The PDK used here is ASAP7 with modified .lib files: the timing, capacitance and power values were changed, while the .lef, .gds and wire RC files are unchanged. All results below are for the modified .lib, and differ from what the original PDK gives.

File: src/rtl/label_resolver_if.sv
// rtl/label_resolver_if.sv - label table RAM port bundle between resolver and RAM
interface label_resolver_if #(
    parameter int WIDTH = 32
);
    logic [WIDTH-1:0] ram_r_addr;
    logic [WIDTH-1:0] ram_rdata;
    logic             ram_wen;
    logic [WIDTH-1:0] ram_w_addr;
    logic [WIDTH-1:0] ram_wdata;

    modport master (
        output ram_r_addr,
        input  ram_rdata,
        output ram_wen,
        output ram_w_addr,
        output ram_wdata
    );

    modport slave (
        input  ram_r_addr,
        output ram_rdata,
        input  ram_wen,
        input  ram_w_addr,
        input  ram_wdata
    );
endinterface

File: src/rtl/label_resolver.sv
// rtl/label_resolver.sv - single-pass flattening of a union-find label equivalence table
module label_resolver #(
    parameter int WIDTH = 32
) (
    input  logic             clk,
    input  logic             reset,
    input  logic             start,
    input  logic [WIDTH-1:0] num_labels,
    label_resolver_if.master ram,
    output logic             busy,
    output logic             done,
    output logic             error,
    output logic [WIDTH-1:0] root_count
);

    typedef enum logic [2:0] {
        S_IDLE,
        S_ISSUE,
        S_SELF,
        S_PARENT,
        S_DONE
    } state_t;

    state_t           state_q, state_d;
    logic [WIDTH-1:0] i_q, i_d;
    logic [WIDTH-1:0] n_q, n_d;
    logic [WIDTH-1:0] root_count_q, root_count_d;
    logic             error_q, error_d;
    logic             last;

    assign last       = (i_q == n_q);
    assign root_count = root_count_q;
    assign error      = error_q;

    always_comb begin
        state_d        = state_q;
        i_d            = i_q;
        n_d            = n_q;
        root_count_d   = root_count_q;
        error_d        = error_q;
        busy           = 1'b0;
        done           = 1'b0;
        ram.ram_r_addr = '0;
        ram.ram_wen    = 1'b0;
        ram.ram_w_addr = '0;
        ram.ram_wdata  = '0;

        case (state_q)
            S_IDLE: begin
                if (start) begin
                    root_count_d = '0;
                    error_d      = 1'b0;
                    n_d          = num_labels;
                    i_d          = WIDTH'(1);
                    state_d      = (num_labels == '0) ? S_DONE : S_ISSUE;
                end
            end
            S_ISSUE: begin
                busy           = 1'b1;
                ram.ram_r_addr = i_q;
                state_d        = S_SELF;
            end
            S_SELF: begin
                busy = 1'b1;
                if (ram.ram_rdata == i_q) begin
                    root_count_d = root_count_q + WIDTH'(1);
                    state_d      = last ? S_DONE : S_ISSUE;
                    i_d          = last ? i_q : i_q + WIDTH'(1);
                end else if ((ram.ram_rdata != '0) && (ram.ram_rdata < i_q)) begin
                    // Parent is lower-numbered, so its entry is already flattened to its root.
                    ram.ram_r_addr = ram.ram_rdata;
                    state_d        = S_PARENT;
                end else begin
                    error_d = 1'b1;
                    state_d = S_DONE;
                end
            end
            S_PARENT: begin
                busy           = 1'b1;
                ram.ram_wen    = 1'b1;
                ram.ram_w_addr = i_q;
                ram.ram_wdata  = ram.ram_rdata;
                state_d        = last ? S_DONE : S_ISSUE;
                i_d            = last ? i_q : i_q + WIDTH'(1);
            end
            S_DONE: begin
                done    = 1'b1;
                state_d = S_IDLE;
            end
            default: state_d = S_IDLE;
        endcase
    end

    always_ff @(posedge clk or negedge reset) begin
        if (!reset) begin
            state_q      <= S_IDLE;
            i_q          <= '0;
            n_q          <= '0;
            root_count_q <= '0;
            error_q      <= 1'b0;
        end else begin
            state_q      <= state_d;
            i_q          <= i_d;
            n_q          <= n_d;
            root_count_q <= root_count_d;
            error_q      <= error_d;
        end
    end

endmodule

File: src/flat_wrapper.sv
// flat-port wrapper written by rule: the top's interface ports become plain ports
module label_resolver_flat 
#(
    parameter int WIDTH = 32
)
  (clk, reset, start, num_labels, busy, done, error, root_count, ram_ram_r_addr, ram_ram_rdata, ram_ram_wen, ram_ram_w_addr, ram_ram_wdata);
  label_resolver_if #(.WIDTH(WIDTH)) ram_i ();
  input  logic clk;
  input  logic reset;
  input  logic start;
  input  logic [WIDTH-1:0] num_labels;
  output logic busy;
  output logic done;
  output logic error;
  output logic [WIDTH-1:0] root_count;
  output wire logic [$bits(ram_i.ram_r_addr)-1:0] ram_ram_r_addr;
  input wire logic [$bits(ram_i.ram_rdata)-1:0] ram_ram_rdata;
  output wire logic [$bits(ram_i.ram_wen)-1:0] ram_ram_wen;
  output wire logic [$bits(ram_i.ram_w_addr)-1:0] ram_ram_w_addr;
  output wire logic [$bits(ram_i.ram_wdata)-1:0] ram_ram_wdata;
  assign ram_ram_r_addr = ram_i.ram_r_addr;
  assign ram_i.ram_rdata = ram_ram_rdata;
  assign ram_ram_wen = ram_i.ram_wen;
  assign ram_ram_w_addr = ram_i.ram_w_addr;
  assign ram_ram_wdata = ram_i.ram_wdata;
  label_resolver #(.WIDTH(WIDTH)) u_core (.clk(clk), .reset(reset), .start(start), .num_labels(num_labels), .ram(ram_i), .busy(busy), .done(done), .error(error), .root_count(root_count));
endmodule
File: config.mk
export PLATFORM = asap7
export DESIGN_NAME = label_resolver_flat
export DESIGN_NICKNAME = d
export VERILOG_FILES = /design/src/rtl/label_resolver_if.sv /design/src/rtl/label_resolver.sv /design/src/flat_wrapper.sv
export SDC_FILE = /design/constraint.sdc
export NUM_CORES = 1
export LEC_CHECK = 0
export ABC_CLOCK_PERIOD_IN_PS = 570
export BC_NLDM_LIB_FILES = /design/modified/asap7sc7p5t_AO_RVT_FF_nldm_211120.lib /design/modified/asap7sc7p5t_INVBUF_RVT_FF_nldm_220122.lib /design/modified/asap7sc7p5t_OA_RVT_FF_nldm_211120.lib /design/modified/asap7sc7p5t_SIMPLE_RVT_FF_nldm_211120.lib /design/modified/asap7sc7p5t_SEQ_RVT_FF_nldm_220123.lib
export BUFFER_PORTS_ARGS = -buffer_cell BUFx2_ASAP7_75t_R
export CORE_MARGIN = 1
export CORE_UTILIZATION = 55
export CORNER = BC
export CTS_CLUSTER_DIAMETER = 40
export DETAILED_ROUTE_END_ITERATION = 8
export GPL_TIMING_DRIVEN = 1
export PLACE_DENSITY = 0.78
export SLEW_MARGIN = 20
export SYNTH_ARGS = -nofsm -noshare
export SYNTH_HDL_FRONTEND = slang
export SYNTH_SLANG_ARGS = --single-unit
File: constraint.sdc
# times in ps, capacitances in fF
create_clock -name clk -period 570 [get_ports clk]
set_clock_uncertainty 5 [all_clocks]
set_input_delay 0 -clock clk [delete_from_list [all_inputs] [get_ports clk]]
set_output_delay 0 -clock clk [all_outputs]
set_load 1 [all_outputs]
File: asap7_excerpts/config.mk
# Some lines of asap7/config.mk
# A value set with ?= is a default, which the design's own settings replace.
export DONT_USE_CELLS          = *x1p*_ASAP7* *xp*_ASAP7*
export DONT_USE_CELLS          += SDF* ICG*
export IO_PLACER_H             ?= M4
export IO_PLACER_V             ?= M5
export PLACE_DENSITY ?= 0.60
export MIN_ROUTING_LAYER       ?= M2
export MIN_CLK_ROUTING_LAYER   ?= M4
export MAX_ROUTING_LAYER       ?= M7
File: asap7_excerpts/tech.lef
# Some lines of asap7/lef/asap7_tech_1x_201209.lef
LAYER M2
  TYPE ROUTING ;
  DIRECTION HORIZONTAL ;
  WIDTH 0.018 ;
  PITCH 0.045 0.036 ;
END M2
LAYER M3
  TYPE ROUTING ;
  DIRECTION VERTICAL ;
  PITCH 0.036 ;
  WIDTH 0.018 ;
END M3
LAYER M4
  TYPE ROUTING ;
  DIRECTION HORIZONTAL ;
  PITCH 0.048 ;
  WIDTH 0.024 ;
END M4
LAYER M5
  TYPE ROUTING ;
  DIRECTION VERTICAL ;
  PITCH 0.048 ;
  WIDTH 0.024 ;
END M5
LAYER M6
  TYPE ROUTING ;
  DIRECTION HORIZONTAL ;
  PITCH 0.064 ;
  WIDTH 0.032 ;
END M6
LAYER M7
  TYPE ROUTING ;
  DIRECTION VERTICAL ;
  PITCH 0.064 ;
  WIDTH 0.032 ;
  TYPE ROUTING ;
  DIRECTION VERTICAL ;
END M7
# Some lines of asap7/lef/asap7sc7p5t_28_R_1x_220121a.lef
SITE asap7sc7p5t
  CLASS CORE ;
  SIZE 0.054 BY 0.270 ;
END asap7sc7p5t
File: asap7_excerpts/setRC.tcl
# Some lines of asap7/setRC.tcl
# kohm/um and fF/um, for estimates until the routed wires are extracted.
set_layer_rc -layer M2 -resistance 4.62311E-02 -capacitance 1.84542E-01
set_layer_rc -layer M3 -resistance 3.63251E-02 -capacitance 1.53955E-01
set_layer_rc -layer M4 -resistance 2.03083E-02 -capacitance 1.89434E-01
set_layer_rc -layer M5 -resistance 1.93005E-02 -capacitance 1.71593E-01
set_layer_rc -layer M6 -resistance 1.18619E-02 -capacitance 1.76146E-01
set_layer_rc -layer M7 -resistance 1.25311E-02 -capacitance 1.47030E-01
set_wire_rc -signal -resistance 3.23151E-02 -capacitance 1.73323E-01
set_wire_rc -clock -resistance 5.13971E-02 -capacitance 1.44549E-01
File: asap7_excerpts/modified/cells.lib
/* modified .lib (not the original values) */
/* An excerpt, not the whole library; the values are the modified ones that the flow read. It holds,
   for a selection of cell families, the type with the most total area after synthesis of run 1.
   Some cells of the worst setup path after synthesis of run 1 are included. Delay tables are given
   for some arcs of that path, cut to the rows and columns near its slews and loads. Where several
   tables fit an arc's edges, the slowest sets its delay; tables that set no delay on this path are
   left out. The other tables are samples, cut to their first index points. Units and nominal
   conditions, the same in each file, are given once. Everything else is left out. */
/* /design/modified/asap7sc7p5t_AO_RVT_FF_nldm_211120.lib (modified) */
library (asap7sc7p5t_AO_RVT_FF_nldm_211120) {
  delay_model : table_lookup;
  capacitive_load_unit (1,ff);
  leakage_power_unit : "1pW";
  time_unit : "1ps";
  voltage_unit : "1V";
  nom_voltage : 0.77;
  lu_table_template (delay_template_7x7_x1) {
    variable_1 : input_net_transition;
    variable_2 : total_output_net_capacitance;
  }
  cell (AO22x2_ASAP7_75t_R) {
    area : 0.1458;
    pin (Y) {
      direction : output;
      function : "(A1 * A2) + (B1 * B2)";
      max_capacitance : 92.16;
      timing () {
        related_pin : "A2";
        timing_sense : positive_unate;
        timing_type : combinational;
        when : "(A1 * !B1 * B2)";
        cell_fall (delay_template_7x7_x1) {
          index_1 ("10, 20, 40");
          index_2 ("2.88, 5.76");
          values ( \
            "39.6687, 47.0677", \
            "43.6784, 51.047", \
            "50.3904, 57.8918" \
          );
        }
      }
    }
    pin (A1) {
      direction : input;
      capacitance : 0.544069;
    }
    pin (A2) {
      direction : input;
      capacitance : 0.591321;
    }
    pin (B1) {
      direction : input;
      capacitance : 0.578912;
    }
    pin (B2) {
      direction : input;
      capacitance : 0.616328;
    }
  }
  cell (AO32x1_ASAP7_75t_R) {
    area : 0.11664;
    leakage_power () {
      value : 94.8277;
    }
    pin (Y) {
      direction : output;
      function : "(A1 * A2 * A3) + (B1 * B2)";
      max_capacitance : 46.08;
    }
    pin (A1) {
      direction : input;
      capacitance : 0.528136;
    }
    pin (A2) {
      direction : input;
      capacitance : 0.44625;
    }
    pin (A3) {
      direction : input;
      capacitance : 0.491576;
    }
    pin (B1) {
      direction : input;
      capacitance : 0.461614;
    }
    pin (B2) {
      direction : input;
      capacitance : 0.420935;
    }
  }
}
/* /design/modified/asap7sc7p5t_INVBUF_RVT_FF_nldm_220122.lib (modified) */
library (asap7sc7p5t_INVBUF_RVT_FF_nldm_211120) {
  lu_table_template (delay_template_7x7_x1) {
    variable_1 : input_net_transition;
    variable_2 : total_output_net_capacitance;
  }
  cell (BUFx2_ASAP7_75t_R) {
    area : 0.0729;
    leakage_power () {
      value : 82.6297;
    }
    pin (Y) {
      direction : output;
      function : "A";
      max_capacitance : 92.16;
    }
    pin (A) {
      direction : input;
      capacitance : 0.738614;
    }
  }
  cell (BUFx3_ASAP7_75t_R) {
    area : 0.08748;
    pin (Y) {
      direction : output;
      function : "A";
      max_capacitance : 92.16;
      timing () {
        related_pin : "A";
        timing_sense : positive_unate;
        timing_type : combinational;
        cell_fall (delay_template_7x7_x1) {
          index_1 ("20, 40");
          index_2 ("5.76, 11.52, 23.04");
          values ( \
            "27.3428, 33.5508, 45.2674", \
            "33.5769, 39.9071, 51.6792" \
          );
        }
      }
    }
    pin (A) {
      direction : input;
      capacitance : 0.887697;
    }
  }
  cell (INVx1_ASAP7_75t_R) {
    area : 0.04374;
    leakage_power () {
      value : 47.9458;
    }
    pin (Y) {
      direction : output;
      function : "!A";
      max_capacitance : 46.08;
      timing () {
        related_pin : "A";
        timing_sense : negative_unate;
        timing_type : combinational;
        cell_rise (delay_template_7x7_x1) {
          index_1 ("5, 10, 20");
          index_2 ("0.72, 1.44");
          values ( \
            "8.90614, 12.2926", \
            "11.4406, 15.1763", \
            "15.0274, 19.9895" \
          );
        }
      }
    }
    pin (A) {
      direction : input;
      capacitance : 0.622182;
    }
  }
}
/* /design/modified/asap7sc7p5t_OA_RVT_FF_nldm_211120.lib (modified) */
library (asap7sc7p5t_OA_RVT_FF_nldm_211120) {
  lu_table_template (delay_template_7x7_x1) {
    variable_1 : input_net_transition;
    variable_2 : total_output_net_capacitance;
  }
  cell (OA211x2_ASAP7_75t_R) {
    area : 0.11664;
    pin (Y) {
      direction : output;
      function : "(A1 * B * C) + (A2 * B * C)";
      max_capacitance : 92.16;
      timing () {
        related_pin : "B";
        timing_sense : positive_unate;
        timing_type : combinational;
        when : "(A1 * !A2 * C)";
        cell_rise (delay_template_7x7_x1) {
          index_1 ("20, 40");
          index_2 ("1.44, 2.88, 5.76");
          values ( \
            "44.6598, 50.2053, 59.4206", \
            "51.1074, 56.7001, 66.0371" \
          );
        }
      }
    }
    pin (A1) {
      direction : input;
      capacitance : 0.600694;
    }
    pin (A2) {
      direction : input;
      capacitance : 0.633165;
    }
    pin (B) {
      direction : input;
      capacitance : 0.485089;
    }
    pin (C) {
      direction : input;
      capacitance : 0.49646;
    }
  }
  cell (OAI21x1_ASAP7_75t_R) {
    area : 0.11664;
    leakage_power () {
      value : 117.215;
    }
    pin (Y) {
      direction : output;
      function : "(!A1 * !A2) + (!B)";
      max_capacitance : 46.08;
    }
    pin (A1) {
      direction : input;
      capacitance : 1.37552;
    }
    pin (A2) {
      direction : input;
      capacitance : 1.1976;
    }
    pin (B) {
      direction : input;
      capacitance : 1.53057;
    }
  }
}
/* /design/modified/asap7sc7p5t_SIMPLE_RVT_FF_nldm_211120.lib (modified) */
library (asap7sc7p5t_SIMPLE_RVT_FF_nldm_250407) {
  lu_table_template (delay_template_7x7) {
    variable_1 : input_net_transition;
    variable_2 : total_output_net_capacitance;
  }
  power_lut_template (power_template_7x7) {
    variable_1 : input_transition_time;
    variable_2 : total_output_net_capacitance;
  }
  cell (AND2x2_ASAP7_75t_R) {
    area : 0.08748;
    cell_leakage_power : 149.879;
    leakage_power () {
      value : 149.879;
    }
    pin (Y) {
      direction : output;
      function : "(A * B)";
      max_capacitance : 92.16;
      timing () {
        related_pin : "A";
        timing_sense : positive_unate;
        timing_type : combinational;
        cell_rise (delay_template_7x7) {
          index_1 ("5, 10");
          index_2 ("1.44, 2.88, 5.76");
          values ( \
            "17.7384, 20.7757, 26.0151", \
            "18.9223, 21.9568, 27.1893" \
          );
        }
      }
      internal_power () {
        related_pin : "B";
        rise_power (power_template_7x7) {
          index_1 ("5, 10");
          index_2 ("1.44, 2.88, 5.76");
          values ( \
            "0.664095, 0.686272, 0.707617", \
            "0.654053, 0.673438, 0.696943" \
          );
        }
      }
    }
    pin (A) {
      direction : input;
      capacitance : 0.746496;
    }
    pin (B) {
      direction : input;
      capacitance : 0.761655;
    }
  }
  cell (MAJx2_ASAP7_75t_R) {
    area : 0.13122;
    cell_leakage_power : 115.173;
    leakage_power () {
      value : 115.173;
    }
    pin (Y) {
      direction : output;
      function : "(A * B) + (A * C) + (B * C)";
      max_capacitance : 92.16;
      timing () {
        related_pin : "A";
        timing_sense : positive_unate;
        timing_type : combinational;
        cell_rise (delay_template_7x7) {
          index_1 ("5, 10, 20");
          index_2 ("1.44, 2.88");
          values ( \
            "22.2719, 25.7177", \
            "24.2076, 27.648", \
            "28.0367, 31.4669" \
          );
        }
      }
    }
    pin (A) {
      direction : input;
      capacitance : 0.613883;
    }
    pin (B) {
      direction : input;
      capacitance : 1.16315;
    }
    pin (C) {
      direction : input;
      capacitance : 1.00167;
    }
  }
  cell (NAND2x1_ASAP7_75t_R) {
    area : 0.08748;
    cell_leakage_power : 64.9903;
    leakage_power () {
      value : 64.9903;
    }
    pin (Y) {
      direction : output;
      function : "(!A) + (!B)";
      max_capacitance : 46.08;
      timing () {
        related_pin : "B";
        timing_sense : negative_unate;
        timing_type : combinational;
        cell_rise (delay_template_7x7) {
          index_1 ("20, 40");
          index_2 ("0.72, 1.44");
          values ( \
            "16.8776, 21.5712", \
            "22.3939, 28.5432" \
          );
        }
      }
    }
    pin (A) {
      direction : input;
      capacitance : 0.960292;
    }
    pin (B) {
      direction : input;
      capacitance : 0.961689;
    }
  }
  cell (NOR2x1_ASAP7_75t_R) {
    area : 0.08748;
    cell_leakage_power : 40.8269;
    leakage_power () {
      value : 40.8269;
    }
    pin (Y) {
      direction : output;
      function : "(!A * !B)";
      max_capacitance : 46.08;
      timing () {
        related_pin : "A";
        timing_sense : negative_unate;
        timing_type : combinational;
        cell_rise (delay_template_7x7) {
          index_1 ("5, 10, 20");
          index_2 ("0.72, 1.44");
          values ( \
            "11.7382, 15.0063", \
            "13.8466, 17.219", \
            "16.5629, 20.5838" \
          );
        }
      }
    }
    pin (A) {
      direction : input;
      capacitance : 1.27464;
    }
    pin (B) {
      direction : input;
      capacitance : 1.2919;
    }
  }
  cell (OR4x1_ASAP7_75t_R) {
    area : 0.10206;
    cell_leakage_power : 85.3626;
    leakage_power () {
      value : 85.3626;
    }
    pin (Y) {
      direction : output;
      function : "(A) + (B) + (C) + (D)";
      max_capacitance : 46.08;
    }
    pin (A) {
      direction : input;
      capacitance : 0.591237;
    }
    pin (B) {
      direction : input;
      capacitance : 0.552281;
    }
    pin (C) {
      direction : input;
      capacitance : 0.551101;
    }
    pin (D) {
      direction : input;
      capacitance : 0.567399;
    }
  }
  cell (OR5x1_ASAP7_75t_R) {
    area : 0.11664;
    pin (Y) {
      direction : output;
      function : "(A) + (B) + (C) + (D) + (E)";
      max_capacitance : 46.08;
      timing () {
        related_pin : "A";
        timing_sense : positive_unate;
        timing_type : combinational;
        cell_fall (delay_template_7x7) {
          index_1 ("20, 40");
          index_2 ("0.72, 1.44, 2.88");
          values ( \
            "41.3617, 46.0061, 53.51", \
            "48.6545, 53.3824, 60.9156" \
          );
        }
      }
    }
    pin (A) {
      direction : input;
      capacitance : 0.510606;
    }
    pin (B) {
      direction : input;
      capacitance : 0.47023;
    }
    pin (C) {
      direction : input;
      capacitance : 0.468427;
    }
    pin (D) {
      direction : input;
      capacitance : 0.468792;
    }
    pin (E) {
      direction : input;
      capacitance : 0.505484;
    }
  }
  cell (TIEHIx1_ASAP7_75t_R) {
    area : 0.04374;
    cell_leakage_power : 1.05511;
    leakage_power () {
      value : 1.05511;
    }
    pin (H) {
      direction : output;
      function : "1";
    }
  }
  cell (XNOR2x1_ASAP7_75t_R) {
    area : 0.17496;
    pin (Y) {
      direction : output;
      function : "(A * B) + (!A * !B)";
      max_capacitance : 46.08;
      timing () {
        related_pin : "A";
        timing_sense : positive_unate;
        timing_type : combinational;
        when : "B";
        cell_fall (delay_template_7x7) {
          index_1 ("40, 80");
          index_2 ("1.44, 2.88");
          values ( \
            "39.0166, 44.3015", \
            "48.3027, 53.7562" \
          );
        }
      }
    }
    pin (A) {
      direction : input;
      capacitance : 2.25283;
    }
    pin (B) {
      direction : input;
      capacitance : 2.27698;
    }
  }
  cell (XNOR2x2_ASAP7_75t_R) {
    area : 0.16038;
    cell_leakage_power : 151.278;
    leakage_power () {
      value : 151.278;
    }
    pin (Y) {
      direction : output;
      function : "(A * B) + (!A * !B)";
      max_capacitance : 92.16;
      internal_power () {
        related_pin : "B";
        rise_power (power_template_7x7) {
          index_1 ("5, 10, 20");
          index_2 ("1.44, 2.88, 5.76");
          values ( \
            "1.12751, 1.1453, 1.1604", \
            "1.11674, 1.13347, 1.14949", \
            "1.11021, 1.12727, 1.14345" \
          );
        }
      }
    }
    pin (A) {
      direction : input;
      capacitance : 1.4502;
    }
    pin (B) {
      direction : input;
      capacitance : 1.35922;
    }
  }
}
/* /design/modified/asap7sc7p5t_SEQ_RVT_FF_nldm_220123.lib (modified) */
library (asap7sc7p5t_SEQ_RVT_FF_nldm_220123) {
  lu_table_template (delay_template_7x7) {
    variable_1 : input_net_transition;
    variable_2 : total_output_net_capacitance;
  }
  power_lut_template (passive_power_template_7x1) {
    variable_1 : input_transition_time;
  }
  cell (DFFASRHQNx1_ASAP7_75t_R) {
    area : 0.37908;
    leakage_power () {
      value : 314.607;
    }
    pin (QN) {
      direction : output;
      function : "IQN";
      max_capacitance : 46.08;
      timing () {
        related_pin : "CLK";
        timing_sense : non_unate;
        timing_type : rising_edge;
        cell_fall (delay_template_7x7) {
          index_1 ("5, 10");
          index_2 ("5.76, 11.52");
          values ( \
            "57.5177, 73.3642", \
            "59.0834, 74.9293" \
          );
        }
      }
    }
    pin (CLK) {
      direction : input;
      capacitance : 0.538373;
      internal_power () {
        when : "(!D * !RESETN * !SETN * !QN)";
        rise_power (passive_power_template_7x1) {
          index_1 ("5, 10");
          values ( \
            "0.46161, 0.454931" \
          );
        }
      }
    }
    pin (D) {
      direction : input;
      capacitance : 0.667069;
    }
    pin (RESETN) {
      direction : input;
      capacitance : 0.859113;
    }
    pin (SETN) {
      direction : input;
      capacitance : 1.24597;
    }
    ff (IQN,IQNN) {
      clear : "!SETN";
      clocked_on : "CLK";
      next_state : "!D";
      preset : "!RESETN";
    }
  }
}
# results with the modified .lib
After elaboration in Yosys (flattened, before gate mapping):

Cells that the tools add are included.

* register bits: 100
* bits in latches: 0
* bits in writable memories: 0
* memory bits (read-only): 0
* input port bits: 67
* output and inout port bits: 132
* logic and storage cells: 54
* memories: 0

* add/sub/neg operators: 2
* $mul: 0
* div/mod/pow operators: 0
* magnitude comparators: 1
* equality and inequality tests: 10
* shifts and indexed selects: 0
* muxes and demuxes: 25
* bitwise operators: 0
* reductions and logical operators: 11

Operators by type and width (count)
* 32-bit two-way mux: 9
* 32-bit case mux with 2 select lines: 2
* 32-bit case mux with 3 select lines: 1
* 32-bit by 1-bit adder with 32-bit output (second input constant): 2
* 32-bit == test: 2
* 32-bit logical NOT: 1
* 32-bit < comparator: 1
* 32-bit nonzero test: 1
* 3-bit two-way mux: 5
* 3-bit case mux with 4 select lines: 1
* 3-bit by 2-bit == test with 1-bit output (second input constant): 2
* 1-bit two-way mux: 6
* 2-bit != test (second input constant): 3
* 3-bit AND reduction: 2
* 4-bit AND reduction: 1
* 3-bit by 1-bit == test with 1-bit output (second input constant): 1
* 3-bit == test (second input constant): 1
* 3-bit logical NOT: 1
* 3-bit nonzero test: 1
* 3-bit OR reduction: 1
* 2-bit by 1-bit != test with 1-bit output (second input constant): 1
* 1-bit case mux with 2 select lines: 1
* 2-bit AND reduction: 1
* 2-bit nonzero test: 1
* 1-bit logical AND: 1

Longest topological paths before layout:

Gate-level depths: netlist of run 1.

* depth after elaboration: 5
* gate-level depth with buffers: 11
* depth with buffers taken out: 8

Worst setup path after synthesis of run 1:

OpenSTA, ideal clock, no wires.

* kind: register to register
* start: register u_core.i_q[15]
* end: register u_core.i_q[13]
* setup time: 15.8 ps
* data arrival time: 433.1 ps
* required time: 549.2 ps
* path slack: 116.0 ps
* stages on the path, launching flop included: 10
* buffers on the path: 1
* clock period less this slack: 454.0 ps
* cells stage by stage: DFFASRHQNx1 -> XNOR2x1 -> OR4x1 -> OR5x1 -> OR4x2 -> AO22x2 -> BUFx3 -> OR4x1 -> NAND2x1 -> OA211x2

* word-level cells in the longest chain between the ends: 4
* elaborated cells on any way between the ends: 7
* classes of those cells: 3 x eq/ne; 3 x mux; 1 x reduce/logical

Ends and longest elaborated chain
* from (decl): RTL line label_resolver.sv:25 `logic [WIDTH-1:0] i_q, i_d;`
* from (signal assigned): RTL line label_resolver.sv:103 `i_q <= i_d;`
* 32-bit == test: RTL line label_resolver.sv:31 `assign last = (i_q == n_q);`
* 32-bit two-way mux (2 in series)
* 32-bit case mux with 3 select lines

Parallel ways exist; a longest one is shown, timed or not. The select of a mux whose other input is x is not followed.
A chain may end at the register's enable or synchronous reset.

Final worst setup path of run 1:

* start: register u_core.i_q[14]
* end: register u_core.root_count_q[10] (netlist: u_core.root_count[10])

* word-level cells in the longest chain between the ends: 3

Ends and longest elaborated chain
* 32-bit == test: RTL line label_resolver.sv:65 `if (ram.ram_rdata == i_q) begin`
* 2-bit by 1-bit != test with 1-bit output (no source line)
* 3-bit AND reduction (no source line)
* to (signal assigned): RTL line label_resolver.sv:105 `root_count_q <= root_count_d;`
* to (decl): RTL line label_resolver.sv:27 `logic [WIDTH-1:0] root_count_q, root_count_d;`

No other way between the ends.

Cells and area after synthesis of run 1, for the excerpt's cell types:

Cells by type
* DFFASRHQNx1: count 100, area of all instances 37.908 um^2
* XNOR2x2: count 69, area of all instances 11.066 um^2
* AND2x2: count 103, area of all instances 9.010 um^2
* OR4x1: count 40, area of all instances 4.082 um^2
* NOR2x1: count 43, area of all instances 3.762 um^2
* AO32x1: count 32, area of all instances 3.732 um^2
* INVx1: count 79, area of all instances 3.455 um^2
* BUFx2: count 39, area of all instances 2.843 um^2
* OAI21x1: count 20, area of all instances 2.333 um^2
* OR5x1: count 18, area of all instances 2.100 um^2
* NAND2x1: count 19, area of all instances 1.662 um^2
* OA211x2: count 11, area of all instances 1.283 um^2
* XNOR2x1: count 7, area of all instances 1.225 um^2
* MAJx2: count 6, area of all instances 0.787 um^2
* BUFx3: count 5, area of all instances 0.437 um^2
* AO22x2: count 1, area of all instances 0.146 um^2
* TIEHIx1: count 1, area of all instances 0.044 um^2
* types not in the excerpt (23): count 180, area of all instances 18.458 um^2
* total: count 773, area of all instances 104.334 um^2

Worst setup path after synthesis of run 1, arc by arc:

OpenSTA, ideal clock, no wires.

* kind: register to register
* clock arrival at the launching flip-flop: 0.0 ps

Arc by arc
* DFFASRHQNx1: arc CLK -> QN, edges rise -> fall, input slew 0.0 ps, load capacitance 7.43 fF, arc delay 60.5 ps
* XNOR2x1: arc A -> Y, edges fall -> fall, input slew 49.1 ps, load capacitance 1.86 fF, arc delay 42.7 ps
* OR4x1: arc D -> Y, edges fall -> fall, input slew 31.4 ps, load capacitance 1.62 fF, arc delay 47.7 ps
* OR5x1: arc A -> Y, edges fall -> fall, input slew 21.6 ps, load capacitance 0.55 fF, arc delay 40.9 ps
* OR4x2: arc B -> Y, edges fall -> fall, input slew 15.5 ps, load capacitance 4.07 fF, arc delay 54.7 ps
* AO22x2: arc A2 -> Y, edges fall -> fall, input slew 27.8 ps, load capacitance 4.43 fF, arc delay 50.3 ps
* BUFx3: arc A -> Y, edges fall -> fall, input slew 29.2 ps, load capacitance 7.19 fF, arc delay 31.8 ps
* OR4x1: arc B -> Y, edges fall -> fall, input slew 20.1 ps, load capacitance 1.76 fF, arc delay 44.9 ps
* NAND2x1: arc B -> Y, edges fall -> rise, input slew 22.9 ps, load capacitance 0.49 fF, arc delay 16.1 ps
* OA211x2: arc B -> Y, edges rise -> rise, input slew 26.4 ps, load capacitance 0.67 fF, arc delay 43.7 ps

* data arrival time: 433.1 ps
* required time: 549.2 ps
* path slack: 116.0 ps

# results with the modified .lib
==> impl_metrics.env, run 1 <==
export IMPL_run_status="complete, but fails checks"
export IMPL_violations="hold timing"
export IMPL_wl_m4_um=387
export IMPL_yosys_warnings=1
export IMPL_synth_adder_area_share_pct=0.7546
export IMPL_dominant_combinational_cell_family_by_area_after_synthesis="simple AND/OR/NAND/NOR gates"
export IMPL_critPathMaxFanout=29
export IMPL_synth_xor_xnor_area_share_pct=12.70
export IMPL_first_pass_grt_wire_length_mm=3.983
export IMPL_drc_errors=0
export IMPL_setup_ws_ps=40.43
export IMPL_area_growth_synth_to_final_pct=28.20
export IMPL_avgViaCountPerCell=7.113
export IMPL_synth_simple_area_share_pct=28.56
export IMPL_die_h_um=15.77
export IMPL_die_area_um2=248.8
export IMPL_crit_chain="XNOR2x1, OR4x1, OR5x1, OR4x2, OA21x2, OR4x1, XNOR2x2, AND2x2"
export IMPL_postCtsSetupRepairBufs=0
export IMPL_p_int_uw=696.2
export IMPL_power_leakage_uw=0.09180
export IMPL_tritoncts_clock_tree="done"
export IMPL_hpwlAfterDp_mm=1.884
export IMPL_final_antenna_net_count=0
export IMPL_post_route_cells_drive_above_1_share_pct=48.10
export IMPL_grt_setup_unrepaired="no"
export IMPL_dieWidth_um=15.77
export IMPL_finalWeightedCongestion=0.6001
export IMPL_cts_htree_levels=3
export IMPL_net_switching_uw=435.0
export IMPL_clock_tree_buffer_depth=2
export IMPL_wire_per_inst_um=2.040
export IMPL_io_buffer_count=198
export IMPL_worst_path_most_repeated_cell="OR4x1_ASAP7_75t_R"
export IMPL_hold_violations=1
export IMPL_grt_overflow=0
export IMPL_powerDensity_nw_per_um2=8458
export IMPL_share_comb_of_total_power_pct=47.6
export IMPL_globalRoutem4Util_pct=3.562
export IMPL_routed_wirelength_mm=2.571
export IMPL_num_vias=8962
export IMPL_worst_setup_path_end_kind="register"
export IMPL_num_io_pins=199
export IMPL_firstDrtPassIters=4
export IMPL_globalRouteTotalUtil_pct=12.31
export IMPL_start_util_pct=56.35
export IMPL_first_global_vias=7860
export IMPL_grt_max_degree=63
export IMPL_required_ps=620
export IMPL_postLayoutCoreUtil_pct=72.24
export IMPL_clock_latency_ps=69
export IMPL_power_switching_share_pct=38.45
export IMPL_layout_cell_area_non_filler_um2=133.8
export IMPL_m2_length_um=972
export IMPL_synth_seq_area_share_pct=36.33
export IMPL_synth_compound_area_share_pct=14.23
export IMPL_layout_worst_path_cycle_share_pct=92.91
export IMPL_cp_arrival_ps=580
export IMPL_cts_made_buffers=9
export IMPL_core_area_um2=185.2
export IMPL_fmax_mhz=1888
export IMPL_post_synth_num_cell_types=40
export IMPL_leading_cell_type_in_the_layout_fill_and_taps_excluded="BUFx2_ASAP7_75t_R"
export IMPL_place_ws_ps=53.26
export IMPL_slew_violations=0
export IMPL_cts_num_sinks=100
export IMPL_yosys_register_bits=100
export IMPL_critical_path_class="register to register"
export IMPL_standard_cell_rows=50
export IMPL_maxCapViolations=0
export IMPL_first_iter_violations=381
export IMPL_global_route_usage_m3_pct=21.86
export IMPL_clock_share_of_power_pct=14.2
export IMPL_use_m2_pct=32.28
export IMPL_vdd_ir_drop_max_mv=3.012
export IMPL_synth_area_per_cell_um2=0.1350
export IMPL_tightest_slew_ps=172.1
export IMPL_slowest_stage="OA21x2_ASAP7_75t_R"
export IMPL_finalNetCount=1223
export IMPL_final_setup_violation_count=0
export IMPL_min_path_type="input pin to asynchronous set/reset pin"
export IMPL_timing_max_slew_rel_slack_pct=46.20
export IMPL_seqPwrFrac_pct=38.3
export IMPL_clock_tree_root_driver_cell="BUFx4_ASAP7_75t_R"
export IMPL_hold_ws_ps=-0.5799
export IMPL_crit_buf_inv=0
export IMPL_commonest_cells_after_routing_fill_and_taps_aside="BUFx2_ASAP7_75t_R, AND2x2_ASAP7_75t_R, DFFASRHQNx1_ASAP7_75t_R, TIEHIx1_ASAP7_75t_R, INVx1_ASAP7_75t_R"
export IMPL_cp_top_family="simple AND/OR/NAND/NOR gates"
export IMPL_antenna_cells=0
export IMPL_place_area_um2=123.3
export IMPL_worst_setup_hold_path_clk_slew_ps=30
export IMPL_syn_instance_count=773
export IMPL_startpoint_type="register"
export IMPL_totalNegativeSetupSlack_ps=0
export IMPL_mappedNetlistArea_um2=104.3
export IMPL_crit_path_max_incr_delay_ps=95
export IMPL_timing_final_crit_period_ps=529.6
export IMPL_wl_m3_mm=1.129
export IMPL_globalRoute_busiestLayer="M2"
==> repair_timing <==
| action | 4_1_cts | 5_1_grt |
|---|---|---|
| setup endpoints to repair | 0 | 0 |
| hold buffers | 109 | 1 |
| endpoints found under the hold margin | 107 | 1 |
==> power groups by stage <==
stage / combinational, µW / clock [µW] / sequential, µW
6_report: 538 / 160 / 433
4_1_cts: 531 / 160 / 431
3_5_place_dp: 471 / 0 / 439
5_1_grt: 558 / 168 / 435
3_3_place_gp: 469 / 0 / 440
2_1_floorplan: 417 / 0 / 422
==> synth_stat cells (all sizes together) <==
cell type,count,area share [%]
AOI22,3,0.42
DFFASRHQN,100,36
AO21,40,3.4
AO22,3,0.39
NAND3,1,0.15
OR4,41,4.0
OA33,1,0.14
OA211,11,1.2
AO221,2,0.28
AND5,3,0.34
OR2,15,1.3
INV,79,3.3
OA22,1,0.14
AOI221,3,0.59
BUF,51,4.1
AND2,103,8.6
AO31,1,0.22
OAI22,2,0.28
OR3,34,2.9
AOI211,1,0.17
AO32,32,3.6
XNOR2,76,12
AND4,12,1.2
NOR3,1,0.15
OAI21,20,2.2
OA21,2,0.20
XOR2,6,0.92
AND3,33,2.8
NOR2,43,3.6
NAND2,19,1.6
AOI21,9,1.0
OR5,18,2.0
MAJ,6,0.75
TIEHI,1,0.042
==> area by class of cell <==
| cell class | instances | area (µm²) |
|---|---|---|
| Multi-Input combinational cell | 542 | 58.76 |
| Fill cell | 984 | 51.41 |
| Sequential cell | 100 | 37.91 |
| Timing Repair Buffer | 324 | 24.03 |
| Tie cell | 100 | 4.374 |
| Inverter | 79 | 3.455 |
| Tap cell | 100 | 2.916 |
| Clock buffer | 12 | 1.589 |
| Clock inverter | 3 | 0.7290 |
==> worst reg2reg max path: stages, from the launching register on <==
cell and delay, ps:
DFFASRHQNx1_ASAP7_75t_R 74, XNOR2x1_ASAP7_75t_R 48, OR4x1_ASAP7_75t_R 50, OR5x1_ASAP7_75t_R 43, OR4x2_ASAP7_75t_R 57, OA21x2_ASAP7_75t_R 96, OR4x1_ASAP7_75t_R 82, XNOR2x2_ASAP7_75t_R 43
AND2x2_ASAP7_75t_R 19
==> layer usage <==
metal  up-vias  share of wire (%)
M3         807                 44
M5           0                3.2
M4          93                 15
M1        3319                  -
M2        4743                 38
M6           0                  0
M7           -                  0
==> final timing paths <==
path | from | end | slack [ps] | cells past startpoint
min | reset | u_core.root_count[14]$_DFFE_PN0P_ | -0.6 | 5
min in group clk | num_labels[7] | u_core.n_q[7]$_DFFE_PN0P_ | 2 | 5
max | u_core.i_q[14]$_DFFE_PN0P_ | u_core.root_count[10]$_DFFE_PN0P_ | 40 | 8
min reg2reg | u_core.error$_DFFE_PN0P_ | u_core.error$_DFFE_PN0P_ | 45 | 1
max reg2reg | u_core.i_q[14]$_DFFE_PN0P_ | u_core.root_count[10]$_DFFE_PN0P_ | 40 | 8
max in group asynchronous | reset | u_core.i_q[9]$_DFFE_PN0P_ | 494 | 6
==> metrics by stage <==
| stage | instances | total power [µW] |
|---|---|---|
| 6_report | 1260 | 1131 |
| 5_1_grt | 1260 | 1161 |
| 4_1_cts | 1259 | 1122 |
| 3_5_place_dp | 1135 | 909.8 |
| 3_3_place_gp | 1135 | 909.0 |
| 2_1_floorplan | 872 | 839.2 |
==> sequential cells by signal (all words and copies together), names as in the netlist <==
name,count
u_core.i_q,32
u_core.n_q,32
u_core.root_count,32
u_core.state_q,3
u_core.error,1
==> cells by family after synthesis <==
logic type,count (synthesis)
compound gates,131
xor+xnor,82
fa+ha+maj,6
flops,100
simple gates,323
other cells,1
buf+inv,130
Note: power is estimated with default switching activity, not from simulation.
==> inputs of run 2 (changes only) <==
--- a/config.mk
+++ b/config.mk
@@ -5,16 +5,16 @@
 export SDC_FILE = /design/constraint.sdc
 export NUM_CORES = 1
 export LEC_CHECK = 0
-export ABC_CLOCK_PERIOD_IN_PS = 570
+export ABC_CLOCK_PERIOD_IN_PS = 615
 export BC_NLDM_LIB_FILES = /design/modified/asap7sc7p5t_AO_RVT_FF_nldm_211120.lib /design/modified/asap7sc7p5t_INVBUF_RVT_FF_nldm_220122.lib /design/modified/asap7sc7p5t_OA_RVT_FF_nldm_211120.lib /design/modified/asap7sc7p5t_SIMPLE_RVT_FF_nldm_211120.lib /design/modified/asap7sc7p5t_SEQ_RVT_FF_nldm_220123.lib
 export BUFFER_PORTS_ARGS = -buffer_cell BUFx2_ASAP7_75t_R
 export CORE_MARGIN = 1
-export CORE_UTILIZATION = 55
+export CORE_UTILIZATION = 60
 export CORNER = BC
 export CTS_CLUSTER_DIAMETER = 40
 export DETAILED_ROUTE_END_ITERATION = 8
 export GPL_TIMING_DRIVEN = 1
-export PLACE_DENSITY = 0.78
+export PLACE_DENSITY = 0.85
 export SLEW_MARGIN = 20
 export SYNTH_ARGS = -nofsm -noshare
 export SYNTH_HDL_FRONTEND = slang
==> constraint.sdc (replaced) <==
# times in ps, capacitances in fF
create_clock -name clk -period 615 [get_ports clk]
set_clock_uncertainty 5 [all_clocks]
set_input_delay 0 -clock clk [delete_from_list [all_inputs] [get_ports clk]]
set_output_delay 0 -clock clk [all_outputs]
set_load 1 [all_outputs]
# results with the modified .lib
==> impl_metrics.env, run 2 (synthesized netlist as in run 1, its figures left out) <==
export IMPL_run_status="complete, but fails checks"
export IMPL_violations="hold timing"
export IMPL_required_ps=663
export IMPL_rr_startpoint="u_core.i_q[1]$_DFFE_PN0P_"
export IMPL_cp_top_family="simple AND/OR/NAND/NOR gates"
export IMPL_standard_cell_rows=48
export IMPL_core_area_um2=170.1
export IMPL_vdd_ir_drop_max_mv=2.775
export IMPL_hold_ws_ps=-1.031
export IMPL_die_h_um=15.19
export IMPL_grt_max_degree=66
export IMPL_routed_wirelength_mm=2.521
export IMPL_tritoncts_clock_tree="done"
export IMPL_clock_tree_root_driver_cell="BUFx4_ASAP7_75t_R"
export IMPL_antenna_cells=0
export IMPL_layout_worst_path_cycle_share_pct=88.87
export IMPL_wl_m4_um=395
export IMPL_cp_arrival_ps=595
export IMPL_post_cts_resized=0
export IMPL_num_io_pins=199
export IMPL_critPathMaxFanout=11
export IMPL_io_buffer_count=198
export IMPL_grt_overflow=0
export IMPL_min_path_type="input pin to asynchronous set/reset pin"
export IMPL_cts_num_sinks=100
export IMPL_fillerInstances=848
export IMPL_finalWeightedCongestion=0.5860
export IMPL_post_route_cells_drive_above_1_share_pct=47.20
export IMPL_wire_per_inst_um=2.036
export IMPL_totalNegativeSetupSlack_ps=0
export IMPL_die_area_um2=230.6
export IMPL_area_growth_synth_to_final_pct=26.06
export IMPL_worst_setup_path_end_kind="register"
export IMPL_finalNetCount=1205
export IMPL_start_util_pct=61.35
export IMPL_r2r_end="u_core.i_q[30]$_DFFE_PN0P_"
export IMPL_clock_latency_ps=70
export IMPL_first_iter_violations=272
export IMPL_startpoint_type="register"
export IMPL_cts_htree_levels=3
export IMPL_timing_final_crit_period_ps=546.6
export IMPL_hpwlAfterDp_mm=1.863
export IMPL_postCtsSetupRepairBufs=0
export IMPL_grt_setup_unrepaired="no"
export IMPL_fmax_mhz=1830
export IMPL_maxCapViolations=0
export IMPL_num_vias=8898
export IMPL_powerDensity_nw_per_um2=7941
export IMPL_firstDrtPassIters=6
export IMPL_first_global_vias=7885
export IMPL_worst_setup_hold_path_clk_slew_ps=31
export IMPL_slew_violations=0
export IMPL_critical_path_class="register to register"
export IMPL_tightest_slew_ps=258.9
export IMPL_final_setup_violation_count=0
export IMPL_power_leakage_uw=0.08984
export IMPL_timing_max_slew_rel_slack_pct=19.09
export IMPL_timing_reg2reg_setup_slack_ps=68
export IMPL_dieWidth_um=15.19
export IMPL_drc_errors=0
export IMPL_worstRegToRegCells=8
export IMPL_avgViaCountPerCell=7.187
export IMPL_leading_cell_type_in_the_layout_fill_and_taps_excluded="BUFx2_ASAP7_75t_R"
export IMPL_hold_violations=2
export IMPL_crit_path_max_incr_delay_ps=77
export IMPL_first_pass_grt_wire_length_mm=3.936
export IMPL_m2_length_um=909
export IMPL_wl_m3_mm=1.124
export IMPL_slowest_stage="OR4x1_ASAP7_75t_R"
export IMPL_cts_made_buffers=9
export IMPL_final_antenna_net_count=0
export IMPL_commonest_cells_after_routing_fill_and_taps_aside="BUFx2_ASAP7_75t_R, AND2x2_ASAP7_75t_R, DFFASRHQNx1_ASAP7_75t_R, TIEHIx1_ASAP7_75t_R, INVx1_ASAP7_75t_R"
export IMPL_globalRouteTotalUtil_pct=13.16
export IMPL_cts_hold_repair_buffers=101
export IMPL_crit_chain="OR5x1, OR2x2, OR4x1, OR4x1, OR3x1, OR3x1, OAI21x1, OA211x2"
export IMPL_clock_tree_buffer_depth=2
export IMPL_crit_buf_inv=0
==> run 2: cell count changes in the layout (fill, tap and decap cells not counted), sizes merged <==
cell     change
BUF         -18
INV          +2
CKINVDC      -2
==> run 2: report_power, final <==
part | internal [µW] | switching (µW)
combinational | 254 | 244
clock | 55.2 | 87.0
sequential | 337 | 67.3
==> run 2: through the flow <==
step                      setup slack [ps]  total power (µW)  instances  utilization, %  instance area [µm²]
final                                68.43              1044       1238           77.34                131.5
after global placement               89.23             841.4       1121           71.90                122.3
after global routing                 58.75              1072       1238           77.34                131.5
after detailed placement             82.70             843.3       1121           71.90                122.3
after floorplan                      161.0             777.8        872               -                108.7
after CTS                            77.04              1032       1237           77.30                131.5
==> run 2: worst max path at each step <==
stage                               startpoint                    endpoint  slack, ps  cells past startpoint
CTS                  u_core.i_q[2]$_DFFE_PN0P_  u_core.i_q[30]$_DFFE_PN0P_         77                      8
finish               u_core.i_q[1]$_DFFE_PN0P_  u_core.i_q[30]$_DFFE_PN0P_         68                      8
detailed placement   u_core.i_q[1]$_DFFE_PN0P_  u_core.i_q[30]$_DFFE_PN0P_         83                      8
global placement     u_core.i_q[2]$_DFFE_PN0P_  u_core.i_q[30]$_DFFE_PN0P_         89                      8
global route         u_core.i_q[1]$_DFFE_PN0P_  u_core.i_q[29]$_DFFE_PN0P_         59                      8
floorplan           u_core.i_q[15]$_DFFE_PN0P_  u_core.i_q[13]$_DFFE_PN0P_        161                      9
==> run 2: worst register-to-register path: stages, from the launching register on <==
cell,delay [ps]
DFFASRHQNx1_ASAP7_75t_R,71
OR5x1_ASAP7_75t_R,68
OR2x2_ASAP7_75t_R,35
OR4x1_ASAP7_75t_R,56
OR4x1_ASAP7_75t_R,78
OR3x1_ASAP7_75t_R,55
OR3x1_ASAP7_75t_R,74
OAI21x1_ASAP7_75t_R,40
OA211x2_ASAP7_75t_R,49
==> run 2: layout make-up <==
cell class / count / area [µm²] / share of cell area, %
clock buffers: 12 / 1.589 / 1.208
well taps: 96 / 2.799 / 2.128
tie cells: 100 / 4.374 / 3.326
multi-input cells: 542 / 58.76 / 44.67
inverters: 79 / 3.455 / 2.627
clock inverters: 3 / 0.2333 / 0.1774
flip-flops and latches: 100 / 37.91 / 28.82
repair buffers: 306 / 22.41 / 17.04
==> run 2: routing by layer <==
layer  track usage (%)  vias to the layer above  part of all wire, %
M1                   -                     3282                    -
M2               33.24                     4678                   36
M3               23.82                      842                   45
M4               4.071                       96                   16
M5               3.806                        0                  3.7
M6                   0                        0                    0
M7                   0                        -                    0
==> inputs of run 3 (changes only) <==
--- a/config.mk
+++ b/config.mk
@@ -8,6 +8,7 @@
 export ABC_CLOCK_PERIOD_IN_PS = 615
 export BC_NLDM_LIB_FILES = /design/modified/asap7sc7p5t_AO_RVT_FF_nldm_211120.lib /design/modified/asap7sc7p5t_INVBUF_RVT_FF_nldm_220122.lib /design/modified/asap7sc7p5t_OA_RVT_FF_nldm_211120.lib /design/modified/asap7sc7p5t_SIMPLE_RVT_FF_nldm_211120.lib /design/modified/asap7sc7p5t_SEQ_RVT_FF_nldm_220123.lib
 export BUFFER_PORTS_ARGS = -buffer_cell BUFx2_ASAP7_75t_R
+export CORE_ASPECT_RATIO = 1.4
 export CORE_MARGIN = 1
 export CORE_UTILIZATION = 60
 export CORNER = BC
# results with the modified .lib
==> impl_metrics.env, run 3 (synthesized netlist as in run 1, its figures left out) <==
export IMPL_run_status="finished, final reports clean"
export IMPL_io_buffer_count=198
export IMPL_first_global_vias=8256
export IMPL_tritoncts_clock_tree="done"
export IMPL_worst_setup_hold_path_clk_slew_ps=34
export IMPL_critPathMaxFanout=11
export IMPL_timing_reg2reg_setup_slack_ps=68
export IMPL_cts_hold_repair_buffers=104
export IMPL_hold_path_startpoint="num_labels[4]"
export IMPL_wl_m4_um=280
export IMPL_wire_per_inst_um=2.076
export IMPL_commonest_cells_after_routing_fill_and_taps_aside="BUFx2_ASAP7_75t_R, AND2x2_ASAP7_75t_R, DFFASRHQNx1_ASAP7_75t_R, TIEHIx1_ASAP7_75t_R, INVx1_ASAP7_75t_R"
export IMPL_clock_latency_ps=71
export IMPL_finalNetCount=1208
export IMPL_worst_setup_path_end_kind="register"
export IMPL_critical_path_class="register to register"
export IMPL_powerDensity_nw_per_um2=7928
export IMPL_final_setup_violation_count=0
export IMPL_num_io_pins=199
export IMPL_post_route_cells_drive_above_1_share_pct=47.38
export IMPL_postCtsSetupRepairBufs=0
export IMPL_start_util_pct=61.24
export IMPL_die_h_um=17.60
export IMPL_cts_made_buffers=9
export IMPL_firstDrtPassIters=4
export IMPL_hold_violations=0
export IMPL_leading_cell_type_in_the_layout_fill_and_taps_excluded="BUFx2_ASAP7_75t_R"
export IMPL_timing_max_slew_rel_slack_pct=28.51
export IMPL_slew_violations=0
export IMPL_grt_setup_unrepaired="no"
export IMPL_grt_max_degree=71
export IMPL_cts_htree_levels=3
export IMPL_dieWidth_um=13.14
export IMPL_m2_length_um=844
export IMPL_fin_cells=1260
export IMPL_holdPathEnd="u_core.n_q[4]$_DFFE_PN0P_"
export IMPL_area_growth_synth_to_final_pct=27.07
export IMPL_layout_worst_path_cycle_share_pct=88.98
export IMPL_cp_arrival_ps=596
export IMPL_clock_tree_root_driver_cell="BUFx4_ASAP7_75t_R"
export IMPL_hpwlAfterDp_mm=1.911
export IMPL_power_leakage_uw=0.09011
export IMPL_core_area_um2=170.4
export IMPL_required_ps=664
export IMPL_avgViaCountPerCell=7.140
export IMPL_layout_cell_area_non_filler_um2=132.6
export IMPL_holdPathStages=5
export IMPL_min_path_type="input pin to register"
export IMPL_standard_cell_rows=57
export IMPL_clock_tree_buffer_depth=2
export IMPL_maxCapViolations=0
export IMPL_startpoint_type="register"
export IMPL_timing_final_crit_period_ps=547.2
export IMPL_grt_overflow=0
export IMPL_r2r_end="u_core.i_q[30]$_DFFE_PN0P_"
export IMPL_dpl_cell_count=1140
export IMPL_wl_m3_mm=1.356
export IMPL_finalWeightedCongestion=0.5791
export IMPL_antenna_cells=0
export IMPL_place_area_um2=122.9
export IMPL_routed_wirelength_mm=2.616
export IMPL_worstRegToRegCells=8
export IMPL_final_antenna_net_count=0
export IMPL_globalRouteTotalUtil_pct=13.42
export IMPL_first_pass_grt_wire_length_mm=4.100
export IMPL_num_vias=8997
export IMPL_totalNegativeSetupSlack_ps=0
export IMPL_rr_startpoint="u_core.i_q[0]$_DFFE_PN0P_"
export IMPL_cts_num_sinks=100
export IMPL_drc_errors=0
export IMPL_fmax_mhz=1827
export IMPL_vdd_ir_drop_max_mv=4.560
export IMPL_first_iter_violations=139
export IMPL_die_area_um2=231.4
export IMPL_tightest_slew_ps=228.8
run 3: worst max path at each step:
| stage | end | slack (ps) | from |
|---|---|---|---|
| 2_1_floorplan | u_core.i_q[13]$_DFFE_PN0P_ | 161 | u_core.i_q[15]$_DFFE_PN0P_ |
| 3_3_place_gp | u_core.i_q[29]$_DFFE_PN0P_ | 88 | u_core.i_q[2]$_DFFE_PN0P_ |
| 3_5_place_dp | u_core.i_q[30]$_DFFE_PN0P_ | 83 | u_core.i_q[2]$_DFFE_PN0P_ |
| 4_1_cts | u_core.i_q[29]$_DFFE_PN0P_ | 75 | u_core.i_q[2]$_DFFE_PN0P_ |
| 5_1_grt | u_core.i_q[30]$_DFFE_PN0P_ | 60 | u_core.i_q[0]$_DFFE_PN0P_ |
| 6_report | u_core.i_q[30]$_DFFE_PN0P_ | 68 | u_core.i_q[0]$_DFFE_PN0P_ |
run 3: through the flow:
step	util [%]	total power (µW)	hold slack (ps)	setup WS, ps
finish	77.82	1051	3.261	67.79
global route	77.82	1074	1.192	59.93
CTS	77.82	1036	1.357	75.35
detailed placement	72.16	849.2	26.72	82.57
global placement	72.16	845.5	26.11	88.24
floorplan	-	777.8	-22.24	161.0
run 3: final cells by class:
type	instances	area, µm²
fill	834	37.79
inverter	79	3.455
tap	114	3.324
tie	100	4.374
clock buffer	12	1.356
multi-input combinational	542	58.76
sequential	100	37.91
timing repair buffer	309	22.80
clock inverter	4	0.5978
run 3: where the power goes:
part           internal (µW)  total, µW  switching [µW]  leakage [µW]
logic                    254        504             250        0.0713
registers                337        406            69.2        0.0174
clock network           48.8        141            92.3       0.00146
run 3: metal layers:
| metal | vias to the layer above | GRT usage (%) | part of all wire [%] |
|---|---|---|---|
| M7 | - | 0 | 0 |
| M6 | 0 | 0 | 0 |
| M5 | 0 | 4.574 | 5.1 |
| M4 | 128 | 2.829 | 11 |
| M3 | 773 | 29.30 | 52 |
| M2 | 4807 | 28.54 | 32 |
| M1 | 3289 | - | - |
run 3: critical path, cell delays in order (launching register included):
cell and delay, ps:
DFFASRHQNx1_ASAP7_75t_R 73, OR5x1_ASAP7_75t_R 65, OR2x2_ASAP7_75t_R 34, OR4x1_ASAP7_75t_R 56, OR4x1_ASAP7_75t_R 76, OR3x1_ASAP7_75t_R 53
OR3x1_ASAP7_75t_R 74, OAI21x1_ASAP7_75t_R 39, OA211x2_ASAP7_75t_R 50
